File: config.mk
export PLATFORM = ihp-sg13g2
export DESIGN_NAME = gpmc_sdram_bridge
export DESIGN_NICKNAME = d
export VERILOG_FILES = /design/src/rtl/gpmc_sdram_bridge.sv
export SDC_FILE = /design/constraint.sdc
export NUM_CORES = 1
export LEC_CHECK = 0
export BUFFER_PORTS_ARGS = -buffer_cell sg13g2_buf_2
export CAP_MARGIN = 20
export CELL_PAD_IN_SITES_DETAIL_PLACEMENT = 0
export CELL_PAD_IN_SITES_GLOBAL_PLACEMENT = 1
export CORE_ASPECT_RATIO = 1.4
export CORE_MARGIN = 20
export CORE_UTILIZATION = 35
export DETAILED_ROUTE_END_ITERATION = 8
export GPL_ROUTABILITY_DRIVEN = 0
export PLACE_DENSITY_LB_ADDON = 0.1
export SYNTH_ARGS = -nofsm -noshare
export SYNTH_HDL_FRONTEND = slang
export SYNTH_SLANG_ARGS = --single-unit
export TNS_END_PERCENT = 100
File: constraint.sdc
create_clock -name clk -period 3 [get_ports clk]
set_clock_uncertainty 0.2 [all_clocks]
set_input_delay 0.3 -clock clk [delete_from_list [all_inputs] [get_ports clk]]
set_output_delay 0.3 -clock clk [all_outputs]
set_load 0.01 [all_outputs]
File: src/rtl/gpmc_sdram_bridge.sv
// gpmc_sdram_bridge: GPMC register port to SDRAM controller bridge with
// write/read FIFOs, prefetch length and auto-incrementing SDRAM pointers.
module gpmc_sdram_bridge #(
    parameter int ADDR_WIDTH    = 4,
    parameter int DATA_WIDTH    = 16,
    parameter int SD_ADDR_WIDTH = 25,
    parameter int SD_DATA_WIDTH = 8,
    parameter int FIFO_DEPTH    = 16,
    parameter int ADDR_STRIDE   = 1
) (
    input  logic                     clk,
    input  logic                     rst,
    input  logic                     csn,
    input  logic                     wen,
    input  logic                     oen,
    input  logic [ADDR_WIDTH-1:0]    address,
    input  logic [DATA_WIDTH-1:0]    data_out,
    output logic [DATA_WIDTH-1:0]    data_in,
    output logic [SD_ADDR_WIDTH-1:0] sd_addr,
    output logic                     sd_wr_enable,
    output logic [SD_DATA_WIDTH-1:0] sd_wr_data,
    output logic                     sd_rd_enable,
    input  logic [SD_DATA_WIDTH-1:0] sd_rd_data,
    input  logic                     sd_rd_ready,
    input  logic                     sd_busy,
    input  logic                     sd_ack,
    output logic                     sd_rst
);
    localparam int FAW = $clog2(FIFO_DEPTH);
    localparam int CW  = FAW + 1;
    typedef logic [CW-1:0] cnt_t;
    localparam cnt_t DEPTH_C = cnt_t'(FIFO_DEPTH);
    localparam logic [SD_ADDR_WIDTH-1:0] STEP = SD_ADDR_WIDTH'(ADDR_STRIDE);

    localparam logic [ADDR_WIDTH-1:0] R_DATA = ADDR_WIDTH'(0);
    localparam logic [ADDR_WIDTH-1:0] R_ALO  = ADDR_WIDTH'(1);
    localparam logic [ADDR_WIDTH-1:0] R_AHI  = ADDR_WIDTH'(2);
    localparam logic [ADDR_WIDTH-1:0] R_CTRL = ADDR_WIDTH'(3);
    localparam logic [ADDR_WIDTH-1:0] R_LEN  = ADDR_WIDTH'(4);

    typedef enum logic [1:0] {IDLE, WR, RD, RD_WAIT} state_t;
    state_t state, state_nx;

    logic in_progress;
    logic decode, host_wr, host_rd;
    logic w_data, w_alo, w_ahi, w_ctrl, w_len, r_data;
    logic flush, clr_flags, addr_wr;

    // one decode per chip-select assertion
    assign decode  = !csn && !in_progress && (wen != oen);
    assign host_wr = decode && !wen;
    assign host_rd = decode && !oen;

    assign w_data    = host_wr && (address == R_DATA);
    assign w_alo     = host_wr && (address == R_ALO);
    assign w_ahi     = host_wr && (address == R_AHI);
    assign w_ctrl    = host_wr && (address == R_CTRL);
    assign w_len     = host_wr && (address == R_LEN);
    assign r_data    = host_rd && (address == R_DATA);
    assign flush     = w_ctrl && data_out[0];
    assign clr_flags = w_ctrl && data_out[1];
    assign addr_wr   = w_alo || w_ahi;

    logic [SD_DATA_WIDTH-1:0] wf_mem [FIFO_DEPTH];
    logic [SD_DATA_WIDTH-1:0] rf_mem [FIFO_DEPTH];
    logic [FAW-1:0] wf_wp, wf_rp, rf_wp, rf_rp;
    cnt_t wf_cnt, rf_cnt;
    logic wf_empty, wf_full, rf_empty, rf_full;
    logic wf_push, wf_pop, rf_push, rf_pop;

    assign wf_empty = (wf_cnt == '0);
    assign wf_full  = (wf_cnt == DEPTH_C);
    assign rf_empty = (rf_cnt == '0);
    assign rf_full  = (rf_cnt == DEPTH_C);

    logic [SD_ADDR_WIDTH-1:0] wr_ptr, rd_ptr;
    logic [31:0] wp_ext, rp_ext;
    logic [15:0] len;
    logic wr_ovf, rd_unf;
    logic req_addr_dirty, req_len_dirty, req_flushed;
    logic issue_wr, issue_rd, issue, wr_done, rd_done, rd_fill;
    logic discard;

    assign wp_ext  = 32'(wr_ptr);
    assign rp_ext  = 32'(rd_ptr);
    assign issue   = issue_wr || issue_rd;
    // a flush orphans the in-flight request: its pop/decrement/data are dropped
    assign discard = req_flushed || flush;
    assign wf_push = w_data && !wf_full;
    assign wf_pop  = wr_done && !discard;
    assign rf_push = rd_fill && !discard;
    assign rf_pop  = r_data && !rf_empty;

    always_ff @(posedge clk) begin
        if (rst) state <= IDLE;
        else     state <= state_nx;
    end

    always_comb begin
        state_nx     = state;
        sd_wr_enable = 1'b0;
        sd_rd_enable = 1'b0;
        issue_wr     = 1'b0;
        issue_rd     = 1'b0;
        wr_done      = 1'b0;
        rd_done      = 1'b0;
        rd_fill      = 1'b0;
        if (sd_rst) begin
            state_nx = IDLE;
        end else begin
            unique case (state)
                IDLE: begin
                    if (!sd_busy && !flush) begin
                        if (!wf_empty) begin
                            issue_wr = 1'b1;
                            state_nx = WR;
                        end else if (len != '0 && rf_cnt < DEPTH_C) begin
                            issue_rd = 1'b1;
                            state_nx = RD;
                        end
                    end
                end
                WR: begin
                    sd_wr_enable = 1'b1;
                    if (sd_ack) begin
                        wr_done  = 1'b1;
                        state_nx = IDLE;
                    end
                end
                RD: begin
                    sd_rd_enable = 1'b1;
                    if (sd_ack) begin
                        rd_done  = 1'b1;
                        state_nx = RD_WAIT;
                    end
                end
                RD_WAIT: begin
                    if (sd_rd_ready) begin
                        rd_fill  = 1'b1;
                        state_nx = IDLE;
                    end
                end
                default: state_nx = IDLE;
            endcase
        end
    end

    always_ff @(posedge clk) begin
        if (wf_push) wf_mem[wf_wp] <= data_out[SD_DATA_WIDTH-1:0];
        if (rf_push) rf_mem[rf_wp] <= sd_rd_data;
    end

    logic [DATA_WIDTH-1:0] rd_val;
    logic [15:0] status;
    logic [8:0] rc9;
    logic [7:0] rc_sat;
    logic busy;

    assign rc9    = 9'(rf_cnt);
    assign rc_sat = rc9[8] ? 8'hFF : rc9[7:0];
    assign busy   = (state != IDLE) || sd_busy || !wf_empty || (len != '0);
    assign status = {rc_sat, sd_rst, rd_unf, wr_ovf, busy,
                     rf_full, rf_empty, wf_full, wf_empty};

    always_comb begin
        rd_val = '0;
        case (address)
            R_DATA:  rd_val = rf_empty ? '0 : DATA_WIDTH'(rf_mem[rf_rp]);
            R_ALO:   rd_val = DATA_WIDTH'(wp_ext[15:0]);
            R_AHI:   rd_val = DATA_WIDTH'(wp_ext[31:16]);
            R_CTRL:  rd_val = DATA_WIDTH'(status);
            R_LEN:   rd_val = DATA_WIDTH'(len);
            default: rd_val = '0;
        endcase
    end

    always_ff @(posedge clk) begin
        if (rst) begin
            in_progress    <= 1'b0;
            data_in        <= '0;
            sd_addr        <= '0;
            sd_wr_data     <= '0;
            sd_rst         <= 1'b0;
            wf_wp          <= '0;
            wf_rp          <= '0;
            wf_cnt         <= '0;
            rf_wp          <= '0;
            rf_rp          <= '0;
            rf_cnt         <= '0;
            wr_ptr         <= '0;
            rd_ptr         <= '0;
            len            <= '0;
            wr_ovf         <= 1'b0;
            rd_unf         <= 1'b0;
            req_addr_dirty <= 1'b0;
            req_len_dirty  <= 1'b0;
            req_flushed    <= 1'b0;
        end else begin
            if (csn)         in_progress <= 1'b0;
            else if (decode) in_progress <= 1'b1;
            if (host_rd) data_in <= rd_val;
            if (w_ctrl)  sd_rst  <= data_out[3];

            if (flush) begin
                wf_wp  <= wf_rp;
                wf_cnt <= '0;
                rf_wp  <= rf_rp;
                rf_cnt <= '0;
            end else begin
                if (wf_push) wf_wp <= wf_wp + FAW'(1);
                if (wf_pop)  wf_rp <= wf_rp + FAW'(1);
                if (rf_push) rf_wp <= rf_wp + FAW'(1);
                if (rf_pop)  rf_rp <= rf_rp + FAW'(1);
                wf_cnt <= wf_cnt + cnt_t'(wf_push) - cnt_t'(wf_pop);
                rf_cnt <= rf_cnt + cnt_t'(rf_push) - cnt_t'(rf_pop);
            end

            if (clr_flags)              wr_ovf <= 1'b0;
            else if (w_data && wf_full) wr_ovf <= 1'b1;
            if (clr_flags)              rd_unf <= 1'b0;
            else if (r_data && rf_empty) rd_unf <= 1'b1;

            // host writes during a request only steer the next one
            if (issue) begin
                req_addr_dirty <= addr_wr;
                req_len_dirty  <= w_len;
                req_flushed    <= 1'b0;
            end else if (state == IDLE) begin
                req_addr_dirty <= 1'b0;
                req_len_dirty  <= 1'b0;
                req_flushed    <= 1'b0;
            end else begin
                if (addr_wr)         req_addr_dirty <= 1'b1;
                if (w_len || flush)  req_len_dirty  <= 1'b1;
                if (flush)           req_flushed    <= 1'b1;
            end

            if (issue_wr) begin
                sd_addr    <= wr_ptr;
                sd_wr_data <= wf_mem[wf_rp];
            end
            if (issue_rd) sd_addr <= rd_ptr;

            if (wr_done && !req_addr_dirty) wr_ptr <= wr_ptr + STEP;
            if (rd_done && !req_addr_dirty) rd_ptr <= rd_ptr + STEP;
            if (w_alo) begin
                wr_ptr <= SD_ADDR_WIDTH'({wp_ext[31:16], data_out[15:0]});
                rd_ptr <= SD_ADDR_WIDTH'({rp_ext[31:16], data_out[15:0]});
            end
            if (w_ahi) begin
                wr_ptr <= SD_ADDR_WIDTH'({data_out[15:0], wp_ext[15:0]});
                rd_ptr <= SD_ADDR_WIDTH'({data_out[15:0], rp_ext[15:0]});
            end

            if (flush)
                len <= '0;
            else if (w_len)
                len <= data_out[15:0];
            else if (rd_done && !req_len_dirty && len != '0)
                len <= len - 16'd1;
        end
    end
endmodule

==> results.sh, run 1 <==
export IMPL_core_mm2=0.111
export IMPL_hp_start="data_out[14]"
export IMPL_yosys_cell_types_count=39
export IMPL_cts_tree="done"
export IMPL_p_comb_frac=0.066
export IMPL_fin_util=0.402
export IMPL_hold_class="input pin to flop"
export IMPL_drv_cap=0
export IMPL_wl_um=88700
export IMPL_critical_path_max_fanout=8
export IMPL_nFillCells=6710
export IMPL_clock_path_buffers=3
export IMPL_status="finished, final reports clean"
export IMPL_cp_start_kind="input pin"
export IMPL_io_pins=88
export IMPL_r2r_start="sd_rst"
export IMPL_netlist_area_mm2=0.0393
export IMPL_worst_slew_pin_slew_ns=1.27
export IMPL_clk_latency_ns=0.29
export IMPL_syn_inst=1976
export IMPL_slowest_stage="nor4_1"
export IMPL_power_density_mw_per_mm2=300
export IMPL_ir_worst_vdd_mv=4.54
export IMPL_synth_top_cell_area_share=0.511
export IMPL_portBuffers=87
export IMPL_final_max_slew_violation_count=0
export IMPL_drtPass1Iterations=5
export IMPL_rsz0062_at_grt="no"
export IMPL_switching_share=0.171
export IMPL_layoutNonFillerInstCount=2440
export IMPL_crit_chain="dlygate4sd3_1 > buf_2 > or2_1 > nor4_2 > a21oi_2 > buf_1 > nand2_2 > nor4_1 > mux2_1"
export IMPL_leakagePower_nw=4390
export IMPL_synth_ff_type="dfrbpq_1"
export IMPL_yosysWarnings=1
export IMPL_cts_setup_buffers=0
export IMPL_grt_pass1_vias=16021
export IMPL_min_period_ns=2.60
export IMPL_antenna_found_initial=0
export IMPL_tapCellCount=0
export IMPL_drv_fanout=0
export IMPL_switching_power_mw=2.30
export IMPL_grt_max_degree=9
export IMPL_seq_area_frac_synth=0.511
export IMPL_fmax_mhz=384
export IMPL_critPathKind="input pin to flop"
export IMPL_tritoncts_num_buffers=61
export IMPL_vias_per_cell=6.32
export IMPL_finalHoldViolCount=0
export IMPL_dr_wl_metal3_um=36900
export IMPL_arrival_ns=2.57
export IMPL_cts_sinks=410
export IMPL_grt_util_all_layers=0.0819
export IMPL_nets=2472
export IMPL_die_w_um=323
export IMPL_yosys_top_cells_area="dfrbpq_1 51%, mux2_1 12%, mux4_1 6.2%"
export IMPL_internal_power_mw=11.1
export IMPL_crit_required_ns=2.97
export IMPL_dp_cells=2360
export IMPL_min_period_over_period=0.868
export IMPL_pwr_share_clk=0.365
export IMPL_start_util=0.353
export IMPL_dr_total_vias=15411
export IMPL_ant_nets=0
export IMPL_layout_drive_gt1_share=0.0767
export IMPL_wl_metal2_um=49200
export IMPL_drt_initial_drc_count=734
export IMPL_ys_ff_latch=410
export IMPL_die_h_um=436
export IMPL_seq_power_share=0.568
export IMPL_areaGrowthSynthToFinish_pct=13.8
export IMPL_grt_pass1_wl_um=129000
export IMPL_yosys_area_top_type="dfrbpq_1"
export IMPL_dpl_hpwl_um=68300
export IMPL_synth_avg_cell_area_um2=19.9
export IMPL_final_cell_mix="410 x dfrbpq_1, 410 x tiehi, 263 x mux2_1"
export IMPL_root_buffer="buf_16"
export IMPL_drc=0
export IMPL_whs_ns=0.0583
export IMPL_cts_clk_slew_worst_paths_ns=0.03
export IMPL_critPathLaunch="csn"
export IMPL_cp_end_kind="flop"
export IMPL_route_metal4_wl_um=2580
export IMPL_max_stage_delay_ns=0.88
export IMPL_detail_route_wl_per_cell_um=36.4
export IMPL_overflow=0
export IMPL_tns_ns=0
export IMPL_setup_viol=0
export IMPL_dieArea_mm2=0.141
export IMPL_num_rows=104
export IMPL_htree_num_levels=3
export IMPL_max_slew_margin_rel=0.495
## worst max-delay path: cells and delay by family
kind,cells,cell delay (ns)
mux,1,0.32
simple gates,4,1.19
compound gates,1,0.11
buf+inv,3,0.65
## flip-flops by register name, indices dropped and copies added (netlist names), 2 cells and up, named ones only
signal / flops
wf_cnt: 5
data_in: 16
rf_cnt: 5
rf_wp: 4
rd_ptr: 25
sd_addr: 25
state: 2
rf_mem: 128
wr_ptr: 25
wf_mem: 128
len: 16
sd_wr_data: 8
rf_rp: 4
wf_rp: 4
wf_wp: 4
## final cells by class
| class | instances | area [µm²] | share of cell area |
|---|---|---|---|
| Inverter | 27 | 147 | 0.00329 |
| Multi-Input combinational cell | 1254 | 16200 | 0.362 |
| Antenna cell | 1 | 5.44 | 0.000122 |
| Tie cell | 410 | 2980 | 0.0666 |
| Clock buffer | 66 | 2990 | 0.0670 |
| Timing Repair Buffer | 272 | 2300 | 0.0515 |
| Sequential cell | 410 | 20100 | 0.449 |
## layer usage
metal	global-route usage	part of all wire
Metal5	0	0
Metal2	0.210	0.55
Metal3	0.123	0.42
Metal4	0.00258	0.029
## final timing paths
check,end,cells after the start,slack (ns)
hold / removal,len[14],3,0.06
hold reg to reg,sd_wr_data[5],2,0.10
setup / recovery,rf_mem[1][1],9,0.40
setup reg to reg,rf_mem[1][1],7,0.42
## power by group through the flow
stage               logic (mW)  registers (mW)  clock network [mW]
floorplan                0.655            7.67                   0
global placement         0.881            7.69                   0
detailed placement       0.886            7.69                   0
CTS                      0.900            7.63                4.96
global route             0.992            7.63                5.17
finish                   0.891            7.62                4.90
## synthesized netlist by cell type, types with 8 or more instances
cell type,number
a21oi_1,107
nor3_1,79
nor2_1,121
nor4_1,22
buf_2,81
nand2b_1,22
mux4_1,64
inv_1,27
dfrbpq_1,410
mux2_1,263
buf_4,37
nand3_1,35
buf_1,144
a21o_1,25
o21ai_1,118
a22oi_1,76
nand4_1,26
or4_1,10
xor2_1,13
and2_1,66
buf_8,22
xnor2_1,14
nor2b_1,20
a221oi_1,33
nand2_1,83
nand3b_1,8
or2_1,9
## metrics by stage
step / cell area (µm²) / total power, mW / worst slack, ns
2_1_floorplan: 42200 / 8.33 / 1.25
3_3_place_gp: 41500 / 8.57 / 0.320
3_5_place_dp: 41500 / 8.57 / 0.328
4_1_cts: 44700 / 13.5 / 0.369
5_1_grt: 44700 / 13.8 / 0.215
6_report: 44700 / 13.4 / 0.397
## kinds of logic after synthesis
group                     Yosys count  share of synthesized area
and+or+nand+nor                   539                      0.125
DFF                               410                      0.511
buffers and inverters             311                     0.0760
muxes                             327                      0.184
AOI/OAI and AO/OA                 361                     0.0940
other                               1                   0.000185
xor gates and xnor gates           27                    0.00998
## timing repair
| action | in CTS | in global routing |
|---|---|---|
| gates resized for setup | 0 | 0 |
| hold buffers | 13 | 0 |
| endpoints found under the hold margin | 31 | 0 |
(Power assumes the default switching activity.)
==> run 2: changes to the inputs <==
MAX_ROUTING_LAYER = Metal4   (was unset)
REMOVE_ABC_BUFFERS = 1   (was unset)
==> results.sh, run 2 (synthesis gave the netlist of run 1 again) <==
export IMPL_status="finished, final reports clean"
export IMPL_wl_metal2_um=47200
export IMPL_die_h_um=436
export IMPL_dr_wl_metal3_um=39100
export IMPL_arrival_ns=2.56
export IMPL_min_period_ns=2.59
export IMPL_top_regs="rf_mem x128, wf_mem x128"
export IMPL_drt_initial_drc_count=764
export IMPL_worst_slew_pin_slew_ns=1.26
export IMPL_stdcell_area_mm2=0.0447
export IMPL_detail_route_wl_per_cell_um=35.9
export IMPL_dr_total_vias=15355
export IMPL_cts_setup_buffers=0
export IMPL_final_cell_mix="410 x dfrbpq_1, 410 x tiehi, 263 x mux2_1"
export IMPL_antenna_found_initial=0
export IMPL_route_metal4_wl_um=1340
export IMPL_dieArea_mm2=0.141
export IMPL_drv_fanout=0
export IMPL_htree_num_levels=3
export IMPL_areaGrowthSynthToFinish_pct=13.9
export IMPL_cts_tree="done"
export IMPL_layout_drive_gt1_share=0.0777
export IMPL_diodes=0
export IMPL_core_mm2=0.111
export IMPL_grt_pass1_vias=16447
export IMPL_critical_path_max_fanout=8
export IMPL_finalHoldViolCount=0
export IMPL_io_pins=88
export IMPL_tns_ns=0
export IMPL_cp_end_kind="flop"
export IMPL_ctsHoldBuffers=11
export IMPL_power_density_mw_per_mm2=300
export IMPL_slowest_stage="nand3_1"
export IMPL_tapCellCount=0
export IMPL_max_slew_margin_rel=0.497
export IMPL_ir_worst_vdd_mv=4.62
export IMPL_drc=0
export IMPL_max_stage_delay_ns=0.53
export IMPL_nets=2477
export IMPL_power_mw=13.4
export IMPL_ant_nets=0
export IMPL_cp_start_kind="input pin"
export IMPL_num_rows=104
export IMPL_overflow=0
export IMPL_crit_path_frequent_cell="nand3_1"
export IMPL_setup_viol=0
export IMPL_crit_chain="dlygate4sd3_1 > buf_2 > nor2_1 > nand3_1 > nor3_2 > and2_1 > nand3_1 > mux2_1"
export IMPL_rsz0062_at_grt="no"
export IMPL_leakagePower_nw=4370
export IMPL_cts_repair_resized=0
export IMPL_wl_um=87600
export IMPL_fmax_mhz=386
export IMPL_start_util=0.353
export IMPL_nFillCells=6759
export IMPL_clock_path_buffers=3
export IMPL_grt_max_degree=9
export IMPL_portBuffers=87
export IMPL_placed_area_mm2=0.0415
export IMPL_clk_latency_ns=0.30
export IMPL_dpl_hpwl_um=66700
export IMPL_tritoncts_num_buffers=61
export IMPL_cts_clk_slew_worst_paths_ns=0.02
export IMPL_crit_required_ns=2.97
export IMPL_hold_class="input pin to flop"
export IMPL_drv_cap=0
export IMPL_final_max_slew_violation_count=0
export IMPL_cts_sinks=410
export IMPL_critPathKind="input pin to flop"
export IMPL_drtPass1Iterations=4
export IMPL_fin_util=0.402
export IMPL_min_period_over_period=0.864
export IMPL_die_w_um=323
export IMPL_vias_per_cell=6.28
export IMPL_grt_pass1_wl_um=129000
export IMPL_root_buffer="buf_16"
export IMPL_grt_util_all_layers=0.111
run 2: cell types whose count changed in the layout (fill, tap and decap cells not counted):
| cell | change |
|---|---|
| antennanp | -1 |
| buf_1 | +4 |
| dlygate4sd3_1 | -2 |
| buf_2 | +3 |
| buf_4 | +1 |
| buf_8 | -1 |
run 2: report_power, final:
part | internal (mW) | switching, mW | total [mW]
logic | 0.354 | 0.528 | 0.882
registers | 7.57 | 0.0566 | 7.63
clock network | 3.19 | 1.71 | 4.91
total | 11.1 | 2.30 | 13.4
run 2: worst paths after layout:
check	cells after the start	start	end	slack, ns
worst max register to register	6	sd_rst	rf_mem[8][0]	0.63
worst max-delay path	8	csn	wf_mem[14][7]	0.41
worst min-delay path	4	sd_busy	state[1]	0.08
worst min register to register	2	rd_unf	rd_unf	0.08
run 2: through the flow:
step,instances,setup slack [ns],hold WS (ns)
4_1_cts,2444,0.448,0.0161
5_1_grt,2444,0.257,0.0110
3_3_place_gp,2367,0.511,0.0771
3_5_place_dp,2367,0.497,0.0793
2_1_floorplan,2101,-1.50,0.0625
6_report,2444,0.407,0.0770
run 2: critical path, delay by kind of cell:
| kind | cells | cell delay, ns |
|---|---|---|
| AND/OR/NAND/NOR | 5 | 1.56 |
| buffers and inverters | 2 | 0.44 |
| multiplexers | 1 | 0.25 |
run 2: area by class of cell:
| cell class | count | area (µm²) | area share |
|---|---|---|---|
| Clock buffer | 66 | 2990 | 0.0669 |
| Inverter | 27 | 147 | 0.00329 |
| Sequential cell | 410 | 20100 | 0.449 |
| Tie cell | 410 | 2980 | 0.0665 |
| Multi-Input combinational cell | 1254 | 16200 | 0.362 |
| Timing Repair Buffer | 277 | 2320 | 0.0518 |
run 2: routing by layer:
metal | share of wire | up-vias | GRT usage
Metal2 | 0.54 | 7185 | 0.198
Metal3 | 0.45 | 245 | 0.131
Metal4 | 0.015 | 0 | 0.000180
Metal1 | - | 7925 | -
Metal5 | 0 | - | -
==> run 3: changes to the inputs <==
ABC_AREA = 1   (was unset)
==> results.sh, run 3 <==
export IMPL_status="finished, final reports clean"
export IMPL_cp_start_kind="input pin"
export IMPL_seq_area_frac_synth=0.529
export IMPL_arrival_ns=2.61
export IMPL_max_slew_margin_rel=0.804
export IMPL_ys_ff_latch=410
export IMPL_synth_compound_area_share=0.185
export IMPL_crit_chain="dlygate4sd3_1 > buf_2 > inv_1 > nand4_1 > buf_1 > nor2_1 > nand2_1 > inv_1 > xnor2_1 > nor2_1 > nand2_1 > inv_1 > a21o_1 > nand4_1 > o21ai_1 > o21ai_1 > a21oi_1"
export IMPL_dieArea_mm2=0.137
export IMPL_worst_slew_pin_slew_ns=0.491
export IMPL_synth_avg_cell_area_um2=15.2
export IMPL_max_stage_delay_ns=0.36
export IMPL_syn_inst=2493
export IMPL_diodes=0
export IMPL_rsz0062_at_grt="no"
export IMPL_drv_cap=0
export IMPL_synth_mux_area_frac=0.00334
export IMPL_drtPass1Iterations=5
export IMPL_cts_sinks=410
export IMPL_tapCellCount=0
export IMPL_cp_end_kind="flop"
export IMPL_leakagePower_nw=4080
export IMPL_tns_ns=0
export IMPL_start_util=0.354
export IMPL_setup_viol=0
export IMPL_detail_route_wl_per_cell_um=29.3
export IMPL_die_w_um=318
export IMPL_root_buffer="buf_16"
export IMPL_cp_buffers_inverters=6
export IMPL_netlist_area_mm2=0.0380
export IMPL_final_cell_mix="443 x nand2_1, 410 x dfrbpq_1, 410 x tiehi"
export IMPL_synth_most_common_cell="nand2_1"
export IMPL_htree_num_levels=3
export IMPL_fmax_mhz=379
export IMPL_route_metal4_wl_um=2010
export IMPL_drv_fanout=0
export IMPL_min_period_over_period=0.879
export IMPL_ant_nets=0
export IMPL_yosysWarnings=1
export IMPL_dr_wl_metal3_um=38700
export IMPL_ir_worst_vdd_mv=5.35
export IMPL_dr_total_vias=18142
export IMPL_critPathKind="input pin to flop"
export IMPL_grt_util_all_layers=0.118
export IMPL_rr_worst_depth=15
export IMPL_slowest_stage="dlygate4sd3_1"
export IMPL_whs_ns=0.0599
export IMPL_synth_top_cell_area_share=0.529
export IMPL_hold_path_depth=3
export IMPL_cts_repair_resized=0
export IMPL_reg2reg_setup_slack_ns=0.37
export IMPL_synthTopCellsByCount="443 x nand2_1, 410 x dfrbpq_1, 351 x o21ai_1"
export IMPL_final_max_slew_violation_count=0
export IMPL_vias_per_cell=5.91
export IMPL_yosys_area_top_type="dfrbpq_1"
export IMPL_tritoncts_num_buffers=61
export IMPL_die_h_um=430
export IMPL_layout_drive_gt1_share=0.0684
export IMPL_nets=3101
export IMPL_r2r_start="wr_ptr[1]"
export IMPL_hp_start="sd_rd_data[3]"
export IMPL_dpl_hpwl_um=71000
export IMPL_core_mm2=0.107
export IMPL_crit_path_frequent_cell="inv_1"
export IMPL_yosys_top_cells_area="dfrbpq_1 53%, nand2_1 8.5%, o21ai_1 8.4%"
export IMPL_grt_pass1_wl_um=135000
export IMPL_top_regs="rf_mem x128, wf_mem x128"
export IMPL_cts_clk_slew_worst_paths_ns=0.02
export IMPL_grt_max_degree=9
export IMPL_power_density_mw_per_mm2=332
export IMPL_r2r_end="wr_ptr[23]"
export IMPL_synth_ff_type="dfrbpq_1"
export IMPL_synth_comb_area_leader="simple AND/OR/NAND/NOR gates"
export IMPL_grt_pass1_vias=18405
export IMPL_clock_path_buffers=3
export IMPL_synthXorXnorAreaFrac=0.00841
export IMPL_min_period_ns=2.64
export IMPL_min_to="rf_mem[13][3]"
export IMPL_hold_class="input pin to flop"
export IMPL_yosys_cell_types_count=33
export IMPL_num_rows=102
export IMPL_synth_simple_gate_area_share=0.197
export IMPL_final_common_cell="nand2_1"
export IMPL_cts_tree="done"
export IMPL_cp_top_family="buffers and inverters"
export IMPL_drc=0
export IMPL_drt_initial_drc_count=793
export IMPL_areaGrowthSynthToFinish_pct=17.4
export IMPL_io_pins=88
export IMPL_crit_required_ns=2.97
export IMPL_portBuffers=87
export IMPL_wl_metal2_um=49200
export IMPL_antenna_found_initial=1
export IMPL_clk_latency_ns=0.30
export IMPL_critical_path_max_fanout=6
export IMPL_finalHoldViolCount=0
export IMPL_wl_um=90000
export IMPL_overflow=0
## run 3: worst max path at each step
stage | start | endpoint | slack, ns | cells after the start
final | csn | wf_cnt[4] | 0.36 | 17
after global routing | wr_ptr[1] | wr_ptr[24] | 0.1 | 15
after CTS | wr_ptr[1] | wr_ptr[23] | 0.26 | 14
after detailed placement | wr_ptr[1] | wr_ptr[23] | 0.28 | 14
after global placement | wr_ptr[1] | wr_ptr[24] | 0.33 | 14
after floorplan | address[2] | wr_ptr[23] | 0.05 | 10
## run 3: area by class of cell
cell class	count	area, µm²
Fill cell	6764	62600
Sequential cell	410	20100
Multi-Input combinational cell	1679	14900
Clock buffer	66	2990
Tie cell	410	2980
Timing Repair Buffer	331	2640
Inverter	172	960
## run 3: power breakdown
part | switching (mW) | total (mW) | internal [mW]
clock network | 1.70 | 4.90 | 3.19
logic | 1.23 | 1.86 | 0.625
registers | 0.187 | 8.06 | 7.87
total | 3.12 | 14.8 | 11.7
## run 3: worst register-to-register path, delay by kind of cell, from the launching register on
family | cells | stage delay, ns
simple gates | 12 | 1.77
flops | 1 | 0.26
buf+inv | 2 | 0.21
compound gates | 1 | 0.07
## run 3: cell families (layout without fill, tap and decap cells)
| family | after synthesis | after routing |
|---|---|---|
| AND/OR/NAND/NOR | 937 | 937 |
| AO/OA/AOI/OAI | 713 | 713 |
| flip-flops | 410 | 410 |
| XOR/XNOR | 22 | 22 |
| buffers and inverters | 403 | 569 |
| other | 1 | 410 |
| multiplexers | 7 | 7 |
## run 3: timing repair
action / CTS / global route
hold buffers: 4 / 0
endpoints found under the hold margin: 5 / 0
setup endpoints to repair: 0 / 2
setup buffers: 0 / 2
## run 3: through the flow
step | total power, mW | util | setup slack [ns] | area [µm²] | instances
global route | 15.3 | 0.416 | 0.0963 | 44600 | 3068
CTS | 14.9 | 0.416 | 0.261 | 44600 | 3066
global placement | 9.96 | 0.387 | 0.332 | 41500 | 2996
detailed placement | 9.98 | 0.387 | 0.284 | 41500 | 2996
floorplan | 9.25 | - | 0.0541 | 39000 | 2671
finish | 14.8 | 0.416 | 0.362 | 44600 | 3068
## run 3: per-layer routing
metal,vias to the layer above,share of wire,track usage
Metal1,9427,-,-
Metal2,8444,0.55,0.217
Metal3,271,0.43,0.132
Metal4,0,0.022,0
Metal5,-,0,-
